**src/rtl/serial_fifo_ctrl_if.sv**
```systemverilog
// CPU-side register window between devctrl and serial_fifo_ctrl.
// Single-cycle strobe per access; read data is combinational within the strobe cycle.
interface serial_fifo_ctrl_if;
    logic        enable_i;
    logic        readEnable_i;
    logic [1:0]  addr_i;
    logic [31:0] dataSave_i;
    logic [31:0] dataLoad_o;

    modport master (
        output enable_i,
        output readEnable_i,
        output addr_i,
        output dataSave_i,
        input  dataLoad_o
    );

    modport slave (
        input  enable_i,
        input  readEnable_i,
        input  addr_i,
        input  dataSave_i,
        output dataLoad_o
    );
endinterface

```
**src/rtl/serial_fifo_ctrl.sv**
```systemverilog
// Buffered UART controller: RX/TX FIFOs, status/ctrl registers, level and TX-empty interrupts.
// Reads are same-cycle; full FIFOs drop bytes and set sticky overrun/overflow flags.
module serial_fifo_ctrl #(
    parameter int RX_DEPTH = 16,
    parameter int TX_DEPTH = 16
) (
    input  logic                  clk,
    input  logic                  rst_n,
    serial_fifo_ctrl_if.slave     bus,
    output logic                  int_o,
    input  logic                  rxdReady_i,
    input  logic [7:0]            rxdData_i,
    input  logic                  txdBusy_i,
    output logic                  txdStart_o,
    output logic [7:0]            txdData_o
);
    localparam int RX_AW = $clog2(RX_DEPTH);
    localparam int TX_AW = $clog2(TX_DEPTH);
    localparam int RX_CW = RX_AW + 1;
    localparam int TX_CW = TX_AW + 1;
    localparam logic [RX_CW-1:0] RX_FULL = RX_CW'(RX_DEPTH);
    localparam logic [TX_CW-1:0] TX_FULL = TX_CW'(TX_DEPTH);

    typedef enum logic [1:0] {S_IDLE, S_START, S_HOLD, S_WAIT} tx_state_t;

    tx_state_t state, state_nxt;

    logic [7:0]       rx_mem [RX_DEPTH];
    logic [RX_AW-1:0] rx_wr_ptr, rx_rd_ptr;
    logic [RX_CW-1:0] rx_count;
    logic [7:0]       tx_mem [TX_DEPTH];
    logic [TX_AW-1:0] tx_wr_ptr, tx_rd_ptr;
    logic [TX_CW-1:0] tx_count;

    logic       rxie, txie, rxovr, txovf;
    logic [7:0] thresh;
    logic       tx_load;

    logic acc_rd, acc_wr, data_rd, data_wr, ctrl_wr, thr_wr, flush, ovf_clr;
    logic rx_empty, rx_full, rx_pop, rx_push, rx_drop;
    logic tx_empty, tx_full, tx_pop, tx_push, tx_drop, tx_idle;
    logic [7:0]  thr_eff;
    logic        int_d;
    logic [31:0] status;
    logic        unused_bits;

    assign unused_bits = ^bus.dataSave_i[31:8];

    assign acc_rd  = bus.enable_i & bus.readEnable_i;
    assign acc_wr  = bus.enable_i & ~bus.readEnable_i;
    assign data_rd = acc_rd & (bus.addr_i == 2'd0);
    assign data_wr = acc_wr & (bus.addr_i == 2'd0);
    assign ctrl_wr = acc_wr & (bus.addr_i == 2'd2);
    assign thr_wr  = acc_wr & (bus.addr_i == 2'd3);
    assign flush   = ctrl_wr & bus.dataSave_i[3];
    assign ovf_clr = ctrl_wr & bus.dataSave_i[2];

    // A pop in the same cycle frees the slot, so a full RX still accepts the byte.
    assign rx_empty = (rx_count == '0);
    assign rx_full  = (rx_count == RX_FULL);
    assign rx_pop   = data_rd & ~rx_empty;
    assign rx_push  = rxdReady_i & (~rx_full | rx_pop);
    assign rx_drop  = rxdReady_i & rx_full & ~rx_pop;

    assign tx_empty = (tx_count == '0);
    assign tx_full  = (tx_count == TX_FULL);
    assign tx_push  = data_wr & ~tx_full;
    assign tx_drop  = data_wr & tx_full;
    assign tx_pop   = (state == S_START) & ~tx_empty & ~flush;
    assign tx_idle  = tx_empty & (state == S_IDLE);

    always_ff @(posedge clk) begin
        if (rx_push && !flush) rx_mem[rx_wr_ptr] <= rxdData_i;
        if (tx_push && !flush) tx_mem[tx_wr_ptr] <= bus.dataSave_i[7:0];
    end

    always_ff @(posedge clk or negedge rst_n) begin
        if (!rst_n) begin
            rx_wr_ptr <= '0;
            rx_rd_ptr <= '0;
            rx_count  <= '0;
        end else if (flush) begin
            rx_wr_ptr <= '0;
            rx_rd_ptr <= '0;
            rx_count  <= '0;
        end else begin
            if (rx_push) rx_wr_ptr <= rx_wr_ptr + RX_AW'(1);
            if (rx_pop)  rx_rd_ptr <= rx_rd_ptr + RX_AW'(1);
            if (rx_push && !rx_pop)      rx_count <= rx_count + RX_CW'(1);
            else if (!rx_push && rx_pop) rx_count <= rx_count - RX_CW'(1);
        end
    end

    always_ff @(posedge clk or negedge rst_n) begin
        if (!rst_n) begin
            tx_wr_ptr <= '0;
            tx_rd_ptr <= '0;
            tx_count  <= '0;
        end else if (flush) begin
            tx_wr_ptr <= '0;
            tx_rd_ptr <= '0;
            tx_count  <= '0;
        end else begin
            if (tx_push) tx_wr_ptr <= tx_wr_ptr + TX_AW'(1);
            if (tx_pop)  tx_rd_ptr <= tx_rd_ptr + TX_AW'(1);
            if (tx_push && !tx_pop)      tx_count <= tx_count + TX_CW'(1);
            else if (!tx_push && tx_pop) tx_count <= tx_count - TX_CW'(1);
        end
    end

    always_ff @(posedge clk or negedge rst_n) begin
        if (!rst_n) state <= S_IDLE;
        else        state <= state_nxt;
    end

    // HOLD ignores busy for one cycle because the transmitter raises busy a cycle late.
    always_comb begin
        state_nxt  = state;
        txdStart_o = 1'b0;
        tx_load    = 1'b0;
        case (state)
            S_IDLE: begin
                if (!tx_empty && !txdBusy_i) begin
                    state_nxt = S_START;
                    tx_load   = 1'b1;
                end
            end
            S_START: begin
                txdStart_o = 1'b1;
                state_nxt  = S_HOLD;
            end
            S_HOLD:  state_nxt = S_WAIT;
            S_WAIT:  if (!txdBusy_i) state_nxt = S_IDLE;
            default: state_nxt = S_IDLE;
        endcase
    end

    always_ff @(posedge clk or negedge rst_n) begin
        if (!rst_n)       txdData_o <= 8'h00;
        else if (tx_load) txdData_o <= tx_mem[tx_rd_ptr];
    end

    // A new overrun in the same cycle as a clear wins, so no event is lost.
    always_ff @(posedge clk or negedge rst_n) begin
        if (!rst_n) begin
            rxovr  <= 1'b0;
            txovf  <= 1'b0;
            rxie   <= 1'b0;
            txie   <= 1'b0;
            thresh <= 8'd1;
            int_o  <= 1'b0;
        end else begin
            if (rx_drop)      rxovr <= 1'b1;
            else if (ovf_clr) rxovr <= 1'b0;
            if (tx_drop)      txovf <= 1'b1;
            else if (ovf_clr) txovf <= 1'b0;
            if (ctrl_wr) begin
                rxie <= bus.dataSave_i[0];
                txie <= bus.dataSave_i[1];
            end
            if (thr_wr) thresh <= bus.dataSave_i[7:0];
            int_o <= int_d;
        end
    end

    assign thr_eff = (thresh == 8'd0) ? 8'd1 : thresh;
    assign int_d   = (rxie & ((9'(rx_count) >= {1'b0, thr_eff}) | rxovr)) | (txie & tx_idle);

    assign status = {8'h00, 8'(tx_count), 8'(rx_count), 3'b000,
                     tx_idle, txovf, rxovr, ~rx_empty, ~tx_full};

    always_comb begin
        bus.dataLoad_o = 32'h0;
        if (acc_rd) begin
            case (bus.addr_i)
                2'd0:    if (!rx_empty) bus.dataLoad_o = {24'h0, rx_mem[rx_rd_ptr]};
                2'd1:    bus.dataLoad_o = status;
                2'd2:    bus.dataLoad_o = {30'h0, txie, rxie};
                default: bus.dataLoad_o = {24'h0, thresh};
            endcase
        end
    end
endmodule
```
**src/flat_wrapper.sv**
```systemverilog
// flat-port wrapper written by rule: the top's interface ports become plain ports
module serial_fifo_ctrl_flat 
#(
    parameter int RX_DEPTH = 16,
    parameter int TX_DEPTH = 16
)
  (clk, rst_n, int_o, rxdReady_i, rxdData_i, txdBusy_i, txdStart_o, txdData_o, bus_enable_i, bus_readEnable_i, bus_addr_i, bus_dataSave_i, bus_dataLoad_o);
  serial_fifo_ctrl_if bus_i ();
  input  logic clk;
  input  logic rst_n;
  output logic int_o;
  input  logic rxdReady_i;
  input  logic [7:0] rxdData_i;
  input  logic txdBusy_i;
  output logic txdStart_o;
  output logic [7:0] txdData_o;
  input wire logic [$bits(bus_i.enable_i)-1:0] bus_enable_i;
  input wire logic [$bits(bus_i.readEnable_i)-1:0] bus_readEnable_i;
  input wire logic [$bits(bus_i.addr_i)-1:0] bus_addr_i;
  input wire logic [$bits(bus_i.dataSave_i)-1:0] bus_dataSave_i;
  output wire logic [$bits(bus_i.dataLoad_o)-1:0] bus_dataLoad_o;
  assign bus_i.enable_i = bus_enable_i;
  assign bus_i.readEnable_i = bus_readEnable_i;
  assign bus_i.addr_i = bus_addr_i;
  assign bus_i.dataSave_i = bus_dataSave_i;
  assign bus_dataLoad_o = bus_i.dataLoad_o;
  serial_fifo_ctrl #(.RX_DEPTH(RX_DEPTH), .TX_DEPTH(TX_DEPTH)) u_core (.clk(clk), .rst_n(rst_n), .bus(bus_i), .int_o(int_o), .rxdReady_i(rxdReady_i), .rxdData_i(rxdData_i), .txdBusy_i(txdBusy_i), .txdStart_o(txdStart_o), .txdData_o(txdData_o));
endmodule
```
**config.mk**
```make
export PLATFORM = ihp-sg13g2
export DESIGN_NAME = serial_fifo_ctrl_flat
export DESIGN_NICKNAME = d
export VERILOG_FILES = /design/src/rtl/serial_fifo_ctrl_if.sv /design/src/rtl/serial_fifo_ctrl.sv /design/src/flat_wrapper.sv
export SDC_FILE = /design/constraint.sdc
export NUM_CORES = 1
export LEC_CHECK = 0
export BUFFER_PORTS_ARGS = -buffer_cell sg13g2_buf_2
export CAP_MARGIN = 20
export CELL_PAD_IN_SITES_DETAIL_PLACEMENT = 1
export CELL_PAD_IN_SITES_GLOBAL_PLACEMENT = 2
export CORE_MARGIN = 20
export CORE_UTILIZATION = 46
export DETAILED_ROUTE_END_ITERATION = 16
export GPL_TIMING_DRIVEN = 0
export PLACE_DENSITY = 0.82
export SLEW_MARGIN = 5
export SYNTH_ARGS = -nofsm -noshare
export SYNTH_HDL_FRONTEND = slang
export SYNTH_SLANG_ARGS = --single-unit
```
**constraint.sdc**
```tcl
create_clock -name clk -period 1.47 [get_ports clk]
set_input_delay 0.3675 -clock clk [delete_from_list [all_inputs] [get_ports clk]]
set_output_delay 0.3675 -clock clk [all_outputs]
set_load 0.01 [all_outputs]
```
==> results of run 1 <==
synthesized netlist by cell type (all sizes together):
master,number,share of area
nor2b,16,0.0056
tiehi,1,0.00027
nor2,42,0.012
nor3,15,0.0050
mux4,71,0.10
a22oi,9,0.0036
nand4,17,0.0068
or3,2,0.00094
o21ai,36,0.012
tielo,1,0.00027
a21oi,16,0.0056
nor4,12,0.0060
xnor2,7,0.0038
inv,22,0.0044
or4,3,0.0016
and2,22,0.0074
mux2,289,0.19
nand3b,1,0.00047
xor2,2,0.0011
nand3,26,0.0087
buf,131,0.048
or2,6,0.0020
a21o,4,0.0019
nand2,41,0.011
nand2b,13,0.0046
and3,1,0.00047
dfrbpq,305,0.55
a221oi,3,0.0016
worst paths after layout:
path | start | depth (start not counted) | slack, ns | end
max | u_core.rx_rd_ptr[2]$_DFFE_PN0P_ | 7 | -0.41 | bus_dataLoad_o[2]
min | txdBusy_i | 4 | 0.28 | u_core.state[0]$_DFFE_PN0P_
max reg2reg | u_core.rx_count[3]$_DFFE_PN0P_ | 9 | 0.02 | u_core.rx_count[2]$_DFFE_PN0P_
min reg2reg | u_core.txovf$_DFFE_PN0P_ | 2 | 0.30 | u_core.txovf$_DFFE_PN0P_
max in group asynchronous | rst_n | 4 | 0.34 | u_core.txdData_o[7]$_DFFE_PN0P_
min in group asynchronous | rst_n | 2 | 0.41 | u_core.txovf$_DFFE_PN0P_
placed cells by master, fill, tap and decap left out, types with 34 or more instances in the layout:
cell type,n
nor2_1,35
nand2_1,34
dfrbpq_1,295
buf_8,52
buf_2,54
mux2_1,289
tiehi,256
mux4_1,71
buf_1,140
buf_16,47
o21ai_1,36
power groups by stage:
stage,Sequential [mW],Combinational [mW],Clock [mW]
CTS,16.0,7.51,7.00
detailed placement,16.0,6.95,0
finish,16.1,7.68,6.94
global placement,16.0,6.63,0
global route,16.3,8.23,7.28
floorplan,15.7,5.35,0
worst max-delay path: stages, from the launching register on:
cell and delay (ns):
dfrbpq_2 0.22, buf_8 0.09, buf_16 0.08, mux4_1 0.23, mux4_1 0.25, a22oi_1 0.17
inv_1 0.06, buf_2 0.09
per-stage QoR:
stage / setup WS [ns] / utilization / std cells
2_1_floorplan: 0.0493 / - / 1382
3_3_place_gp: -0.478 / 0.508 / 1416
3_5_place_dp: -0.650 / 0.516 / 1481
4_1_cts: -0.433 / 0.567 / 1557
5_1_grt: -0.494 / 0.575 / 1577
6_report: -0.411 / 0.575 / 1577
state kept, by name, indices dropped and copies added, names as in the netlist:
signal            count
u_core.rxovr          1
u_core.tx_count       5
u_core.rx_count       5
u_core.state          2
u_core.txdData_o      8
u_core.tx_wr_ptr      4
u_core.rx_mem       128
u_core.int_o          1
u_core.tx_mem       128
u_core.thresh         8
u_core.rx_rd_ptr      4
u_core.rxie           1
u_core.rx_wr_ptr      4
u_core.txovf          1
u_core.txie           1
u_core.tx_rd_ptr      4
what timing repair did:
item | 4_1_cts | 5_1_grt
setup buffers | 30 | 26
gates resized for setup | 127 | 52
endpoints found under the setup margin | 280 | 186
pin swaps | 19 | 17
routing by layer:
metal   GRT usage  vias up  wire length, um
Metal4    0.00317       11             1000
Metal1          -     4989                -
Metal5          0        -               86
Metal2      0.220     4475            30500
Metal3      0.153      140            26000
final cells by class:
type	count	area (um2)
Clock buffer	50	2070
Fill cell	3308	24500
Multi-Input combinational cell	654	10800
Tie cell	270	1960
Sequential cell	305	15000
Clock inverter	1	5.44
Inverter	22	132
Timing Repair Buffer	152	1760
Buffer	123	1500
logic make-up (layout without fill, tap and decap cells):
family                    after synthesis  count (layout)  share of synthesized area
muxes                                 360             360                      0.294
and+or+nand+nor                       217             217                     0.0724
DFF                                   305             305                      0.552
xor gates and xnor gates                9               9                    0.00482
AOI/OAI and AO/OA                      68              68                     0.0247
buffers and inverters                 153             348                     0.0521
other                                   2             270                   0.000536
==> impl_metrics.tcl, run 1 <==
set metrics [dict create \
    status "complete, but fails checks" \
    violations "setup timing" \
    htree_levels 3 \
    syn-instance-count 1114 \
    grt_pass1_vias 10500 \
    cp-start-kind "register" \
    clockBufferDepth 3 \
    rsz0062_at_grt "true" \
    period_share 1.28 \
    setup-tns-final_ns -2.85 \
    io_buffers 34 \
    wire_per_inst_um 36.5 \
    area_delta_synth_final_pct 22.7 \
    hold_viol 0 \
    power_density_nw_per_um2 923 \
    p_sw_frac 0.210 \
    core_um2 57700 \
    cp.required_ns 1.10 \
    numCtsBuffers 48 \
    die_y_um 283 \
    arrival_ns 1.51 \
    clk_latency_ns 0.32 \
    fin_ws_ns -0.411 \
    synth.distinct_cells 38 \
    num_tap_cells 0 \
    final_area_um2 33200 \
    cts_tree "done" \
    drcViolationCount 0 \
    grt_pass1_wl_mm 84.0 \
    tightestPinTransition_ns 0.321 \
    fin_nets 1624 \
    clkPwrFrac 0.226 \
    ant_nets 0 \
    die_x_um 283 \
    max_cap_viol_count 0 \
    power_leakage_nw 1650 \
    cp_max_fo 8 \
    placed_cell_area_um2 29800 \
    peakVddDrop_mv 23.8 \
    synth_seq_cells 305 \
    yosysWarnings 1 \
    drive_gt1_frac 0.146 \
    combPwrFrac 0.251 \
    pwr-share-seq 0.523 \
    dr.pass1.iters 4 \
    cts.sinks 305 \
    cts-root-buf "buf_8" \
    track_usage 0.0924 \
    fin_total_pwr_mw 30.7 \
    routed_wl_mm 57.6 \
    syn_area_um2 27100 \
    gp_congestion 0.480 \
    grt_overflow 0 \
    rows 63 \
    viasPerCell 6.10 \
    min_period_ns 1.88 \
    postCtsHoldBufs 0 \
    fin_worst_skew_ns 0.0113 \
    antennaDiodeCount 0 \
    setup-violations-final 8 \
    vias 9615 \
    power.switching_mw 6.45 \
    dr.first_iter.drc_count 374 \
    ys_seq_area_frac 0.552 \
    syn_avg_cell_area_um2 24.3 \
    start_util 0.469 \
    finalMaxSlewViolations 0 \
    dp_hpwl_mm 41.0 \
    clkTransAtPathRegs_ns 0.03 \
    grt_max_degree 9 \
    drv_fanout 0 \
    whs_ns 0.276 \
    p_int_mw 24.2 \
    hp-class "input pin to register" \
    dieArea_um2 79900 \
    max_freq_mhz 532 \
    ioPinCount 90 \
    antenna_found_initial 0 \
    slew_headroom 0.872 \
    crit_type "register to primary output" \
    crit_path_end_kind "primary output" \
]
No activity file was read; power rests on OpenSTA's default activity.
==> run 2, diff against run 1 <==
- CORE_UTILIZATION: 46 -> 50
- CTS_BUF_LIST: not set -> sg13g2_buf_4 sg13g2_buf_8
- PLACE_DENSITY: 0.82 -> 0.88
- clock period: 1.47 -> 2.3 ns (I/O delays scaled with it)
==> run 2 against run 1 <==
Compared with the run above: the flow now finishes without violations; design area is 6.1% lower; critical endpoint is now bus_dataLoad_o[3]; routed wire length is 2.6% lower; clock-buffer cell count is 1 lower; global-route usage is 0.70 points higher; flip-flop and latch count stayed put; critical path depth is 1 higher; non-clock buffer count is 40 lower.
==> impl_metrics.tcl, run 2 (same netlist as run 1, synthesis figures left out) <==
set metrics [dict create \
    largestRegisters "u_core.rx_mem x128, u_core.tx_mem x128" \
    dp_cells 1480 \
    drv_fanout 0 \
    setup-violations-final 0 \
    clkTransAtPathRegs_ns 0.04 \
    final_area_um2 31200 \
    wire_per_inst_um 36.5 \
    power_density_nw_per_um2 566 \
    die_y_um 273 \
    fin_nets 1584 \
    area_delta_synth_final_pct 15.2 \
    r2r-end "u_core.rx_mem[7][2]$_DFFE_PP_" \
    io_buffers 34 \
    max_freq_mhz 453 \
    r2r-start "u_core.rx_count[4]$_DFFE_PN0P_" \
    slew_headroom 0.805 \
    grt_max_degree 9 \
    antennaDiodeCount 0 \
    cts-root-buf "buf_8" \
    tightestPinTransition_ns 0.489 \
    cp-endpoint "bus_dataLoad_o[3]" \
    period_share 0.960 \
    status "completed" \
    dieArea_um2 74400 \
    cts.sinks 305 \
    drive_gt1_frac 0.108 \
    n_fill_cell 3038 \
    grt_overflow 0 \
    crit_path_end_kind "primary output" \
    seqCellArea_um2 14900 \
    dr.pass1.iters 4 \
    cp.required_ns 1.73 \
    finish.utilization 0.592 \
    layout_commonest_cell "dfrbpq_1" \
    vias 9476 \
    cp_max_fo 8 \
    cts_tree "done" \
    drcViolationCount 0 \
    hp-class "register to register" \
    postCtsHoldBufs 0 \
    clk_latency_ns 0.30 \
    crit_type "input pin to primary output" \
    numCtsBuffers 48 \
    start_util 0.514 \
    num_tap_cells 0 \
    peakVddDrop_mv 7.70 \
    dp_hpwl_mm 41.2 \
    fin_worst_skew_ns 0.0169 \
    cp-start-kind "input pin" \
    core_um2 52700 \
    grt_pass1_wl_mm 83.2 \
    dr.first_iter.drc_count 331 \
    min_period_ns 2.21 \
    arrival_ns 1.63 \
    track_usage 0.0994 \
    ant_nets 0 \
    max_cap_viol_count 0 \
    multi_input_comb_area_um2 10700 \
    placed_cell_area_um2 29800 \
    critPathLaunch "bus_addr_i[1]" \
    rows 60 \
    clockBufferDepth 3 \
    htree_levels 3 \
    antenna_found_initial 0 \
    gp_congestion 0.464 \
    rsz0062_at_grt "false" \
    grt_pass1_vias 10400 \
    hold_viol 0 \
    ff2ff_setup_slack_ns 0.23 \
    die_x_um 273 \
    fin_ws_ns 0.0921 \
    post-place-ws_ns -0.105 \
    final_cells 1537 \
    reg2reg_depth 10 \
    viasPerCell 6.17 \
    power_leakage_nw 1410 \
    ioPinCount 90 \
    layout_common_cells "dfrbpq_1, mux2_1, tiehi" \
    finalMaxSlewViolations 0 \
    setup-tns-final_ns 0 \
    routed_wl_mm 56.1 \
]
-- run 2: cell types whose count changed in the layout (fill, tap and decap cells not counted), sizes merged --
cell	change
buf	-41
inv	+1
-- run 2: final cells by class --
type                       instances  share of cell area
sequential                       305               0.479
buffer                           128              0.0419
clock buffer                      49              0.0370
inverter                          22             0.00395
tie                              270              0.0628
multi-input combinational        654               0.344
clock inverter                     2            0.000756
timing repair buffer             107              0.0303
-- run 2: report_power, final --
part / total (mW) / switching (mW) / internal, mW
logic: 4.53 / 1.85 / 2.67
clock network: 2.94 / 1.36 / 1.58
registers: 10.2 / 0.625 / 9.57
total: 17.7 / 3.84 / 13.8
-- run 2: what timing repair did --
| action | CTS | global route |
|---|---|---|
| gates resized for setup | 20 | 19 |
| endpoints found under the hold margin | 0 | 0 |
| setup buffers | 0 | 9 |
| gates cloned | 0 | 0 |
| endpoints found under the setup margin | 16 | 17 |
| pin swaps | 1 | 6 |
-- run 2: worst min-delay path by stage --
stage | startpoint | cells past startpoint | slack [ns] | endpoint
2_1_floorplan | u_core.txovf$_DFFE_PN0P_ | 2 | 0.26 | u_core.txovf$_DFFE_PN0P_
5_1_grt | u_core.txovf$_DFFE_PN0P_ | 2 | 0.31 | u_core.txovf$_DFFE_PN0P_
6_report | u_core.txovf$_DFFE_PN0P_ | 2 | 0.29 | u_core.txovf$_DFFE_PN0P_
3_3_place_gp | u_core.txovf$_DFFE_PN0P_ | 2 | 0.28 | u_core.txovf$_DFFE_PN0P_
3_5_place_dp | u_core.txovf$_DFFE_PN0P_ | 2 | 0.29 | u_core.txovf$_DFFE_PN0P_
4_1_cts | u_core.txovf$_DFFE_PN0P_ | 2 | 0.30 | u_core.txovf$_DFFE_PN0P_
-- run 2: worst max-delay path, cell delays in order --
cell	delay (ns)
buf_16	0.06
buf_1	0.16
nor2_2	0.14
nand2_2	0.13
nor2_2	0.18
inv_1	0.08
o21ai_1	0.17
buf_2	0.14
-- run 2: metal layers --
layer	routed length [um]	GRT usage	vias to the layer above
Metal1	-	-	4892
Metal2	29700	0.237	4465
Metal5	2	0	-
Metal4	741	0.00134	2
Metal3	25700	0.166	117
-- run 2: stage by stage --
step / power [mW] / hold WS [ns]
after floorplan: 13.5 / 0.262
after global placement: 14.4 / 0.278
after detailed placement: 14.7 / 0.291
after CTS: 17.6 / 0.297
after global routing: 18.3 / 0.314
final: 17.7 / 0.295
==> run 3, diff against run 2 <==
- clock period: 2.3 -> 2.72 ns (I/O delays scaled with it)
==> run 3 against run 2 <==
Compared with the run above: final cell count down 0.39%; core utilization down 0.40 points; clock power down 16%; critical path type is now register to primary output; critical endpoint is now bus_dataLoad_o[0].
==> impl_metrics.tcl, run 3 (same netlist as run 1, synthesis figures left out) <==
set metrics [dict create \
    status "completed" \
    core_um2 52700 \
    max_freq_mhz 395 \
    period_share 0.931 \
    n_fill_cell 3048 \
    viasPerCell 6.20 \
    layout_common_cells "dfrbpq_1, mux2_1, tiehi" \
    largestRegisters "u_core.rx_mem x128, u_core.tx_mem x128" \
    die_y_um 273 \
    fin_nets 1578 \
    drcViolationCount 0 \
    layout_commonest_cell "dfrbpq_1" \
    metal2_length_mm 29.5 \
    clkTransAtPathRegs_ns 0.04 \
    ant_nets 0 \
    hp-class "register to register" \
    fin_worst_skew_ns 0.0170 \
    max_cap_viol_count 0 \
    crit_chain "buf_1 -> buf_2 -> buf_1 -> mux4_1 -> mux4_1 -> nand2_1 -> o21ai_1 -> buf_2" \
    crit_type "register to primary output" \
    postCtsHoldBufs 0 \
    antennaDiodeCount 0 \
    htree_levels 3 \
    grt_max_degree 9 \
    setup-violations-final 0 \
    arrival_ns 1.85 \
    wl_metal4_um 763 \
    antenna_found_initial 0 \
    max_stage_delay_ns 0.34 \
    start_util 0.514 \
    routed_wl_mm 55.8 \
    peakVddDrop_mv 7.72 \
    drive_gt1_frac 0.101 \
    cp_max_fo 8 \
    cp.required_ns 2.04 \
    grt_overflow 0 \
    cpLargestDelayFamily "buffers and inverters" \
    io_buffers 34 \
    cp-start-kind "register" \
    setup-tns-final_ns 0 \
    cts_tree "done" \
    hold_viol 0 \
    metal3_length_mm 25.6 \
    clk_latency_ns 0.30 \
    clockBufferDepth 3 \
    crit_path_end_kind "primary output" \
    power_leakage_nw 1420 \
    tightestPinTransition_ns 0.489 \
    dr.first_iter.drc_count 348 \
    power_density_nw_per_um2 479 \
    track_usage 0.0992 \
    grt_pass1_wl_mm 83.0 \
    numCtsBuffers 48 \
    min_period_ns 2.53 \
    finish.utilization 0.588 \
    cp_slowest_cell "buf_1" \
    final_cells 1531 \
    area_delta_synth_final_pct 14.5 \
    dp_hpwl_mm 41.2 \
    finalMaxSlewViolations 0 \
    gp_congestion 0.464 \
    ioPinCount 90 \
    postCtsSetupRepairBufs 0 \
    dp_cells 1480 \
    critPathBufInv 4 \
    dieArea_um2 74400 \
    fin_total_pwr_mw 14.9 \
    die_x_um 273 \
    dr.pass1.iters 4 \
    ctsResizeCount 1 \
    wire_per_inst_um 36.5 \
    slew_headroom 0.805 \
    grt_pass1_vias 10400 \
    cts-root-buf "buf_8" \
    num_tap_cells 0 \
    drv_fanout 0 \
    vias 9488 \
    rows 60 \
    rsz0062_at_grt "false" \
    cts.sinks 305 \
]
[run 3: power by group]
group	switching (mW)	internal, mW
Clock	1.14	1.34
Sequential	0.513	8.09
Combinational	1.56	2.21
[run 3: tightest hold or removal path: cells and delay by family (launching register included)]
family | cells | cell delay [ns]
AOI/OAI and AO/OA | 1 | 0.04
DFF | 1 | 0.18
and+or+nand+nor | 1 | 0.04
[run 3: per-layer routing]
layer	up-vias	global-route usage	share of wire
Metal1	4884	-	-
Metal2	4478	0.237	0.53
Metal3	120	0.166	0.46
Metal4	6	0.00134	0.014
Metal5	-	0	0.00032
[run 3: cell type report]
type | instances | area [um2] | share of cell area
clock inverters | 2 | 23.6 | 0.000761
tie cells | 270 | 1960 | 0.0632
inverters | 22 | 120 | 0.00386
clock buffers | 49 | 1160 | 0.0373
plain buffers | 131 | 1290 | 0.0417
multi-input cells | 654 | 10700 | 0.346
flip-flops and latches | 305 | 14900 | 0.482
repair buffers | 98 | 786 | 0.0253
[run 3: path summary, 6_finish.rpt]
check / startpoint / to / slack (ns) / cells past startpoint
min: u_core.txovf$_DFFE_PN0P_ / u_core.txovf$_DFFE_PN0P_ / 0.30 / 2
max reg2reg: u_core.rx_count[4]$_DFFE_PN0P_ / u_core.rx_mem[7][2]$_DFFE_PP_ / 0.66 / 10
min in group asynchronous: rst_n / u_core.txdData_o[6]$_DFFE_PN0P_ / 0.60 / 1
max in group asynchronous: rst_n / u_core.tx_wr_ptr[0]$_DFFE_PN0P_ / 0.97 / 5
max: u_core.rx_rd_ptr[2]$_DFFE_PN0P_ / bus_dataLoad_o[0] / 0.19 / 8
min reg2reg: u_core.txovf$_DFFE_PN0P_ / u_core.txovf$_DFFE_PN0P_ / 0.30 / 2
[run 3: per-stage QoR]
| step | instance area [um2] | hold WS [ns] | worst slack [ns] |
|---|---|---|---|
| after floorplan | 29000 | 0.262 | 0.674 |
| after global placement | 29300 | 0.278 | 0.205 |
| after detailed placement | 29800 | 0.291 | 0.105 |
| after CTS | 31000 | 0.297 | 0.0148 |
| after global routing | 31000 | 0.314 | 0.0224 |
| final | 31000 | 0.297 | 0.187 |
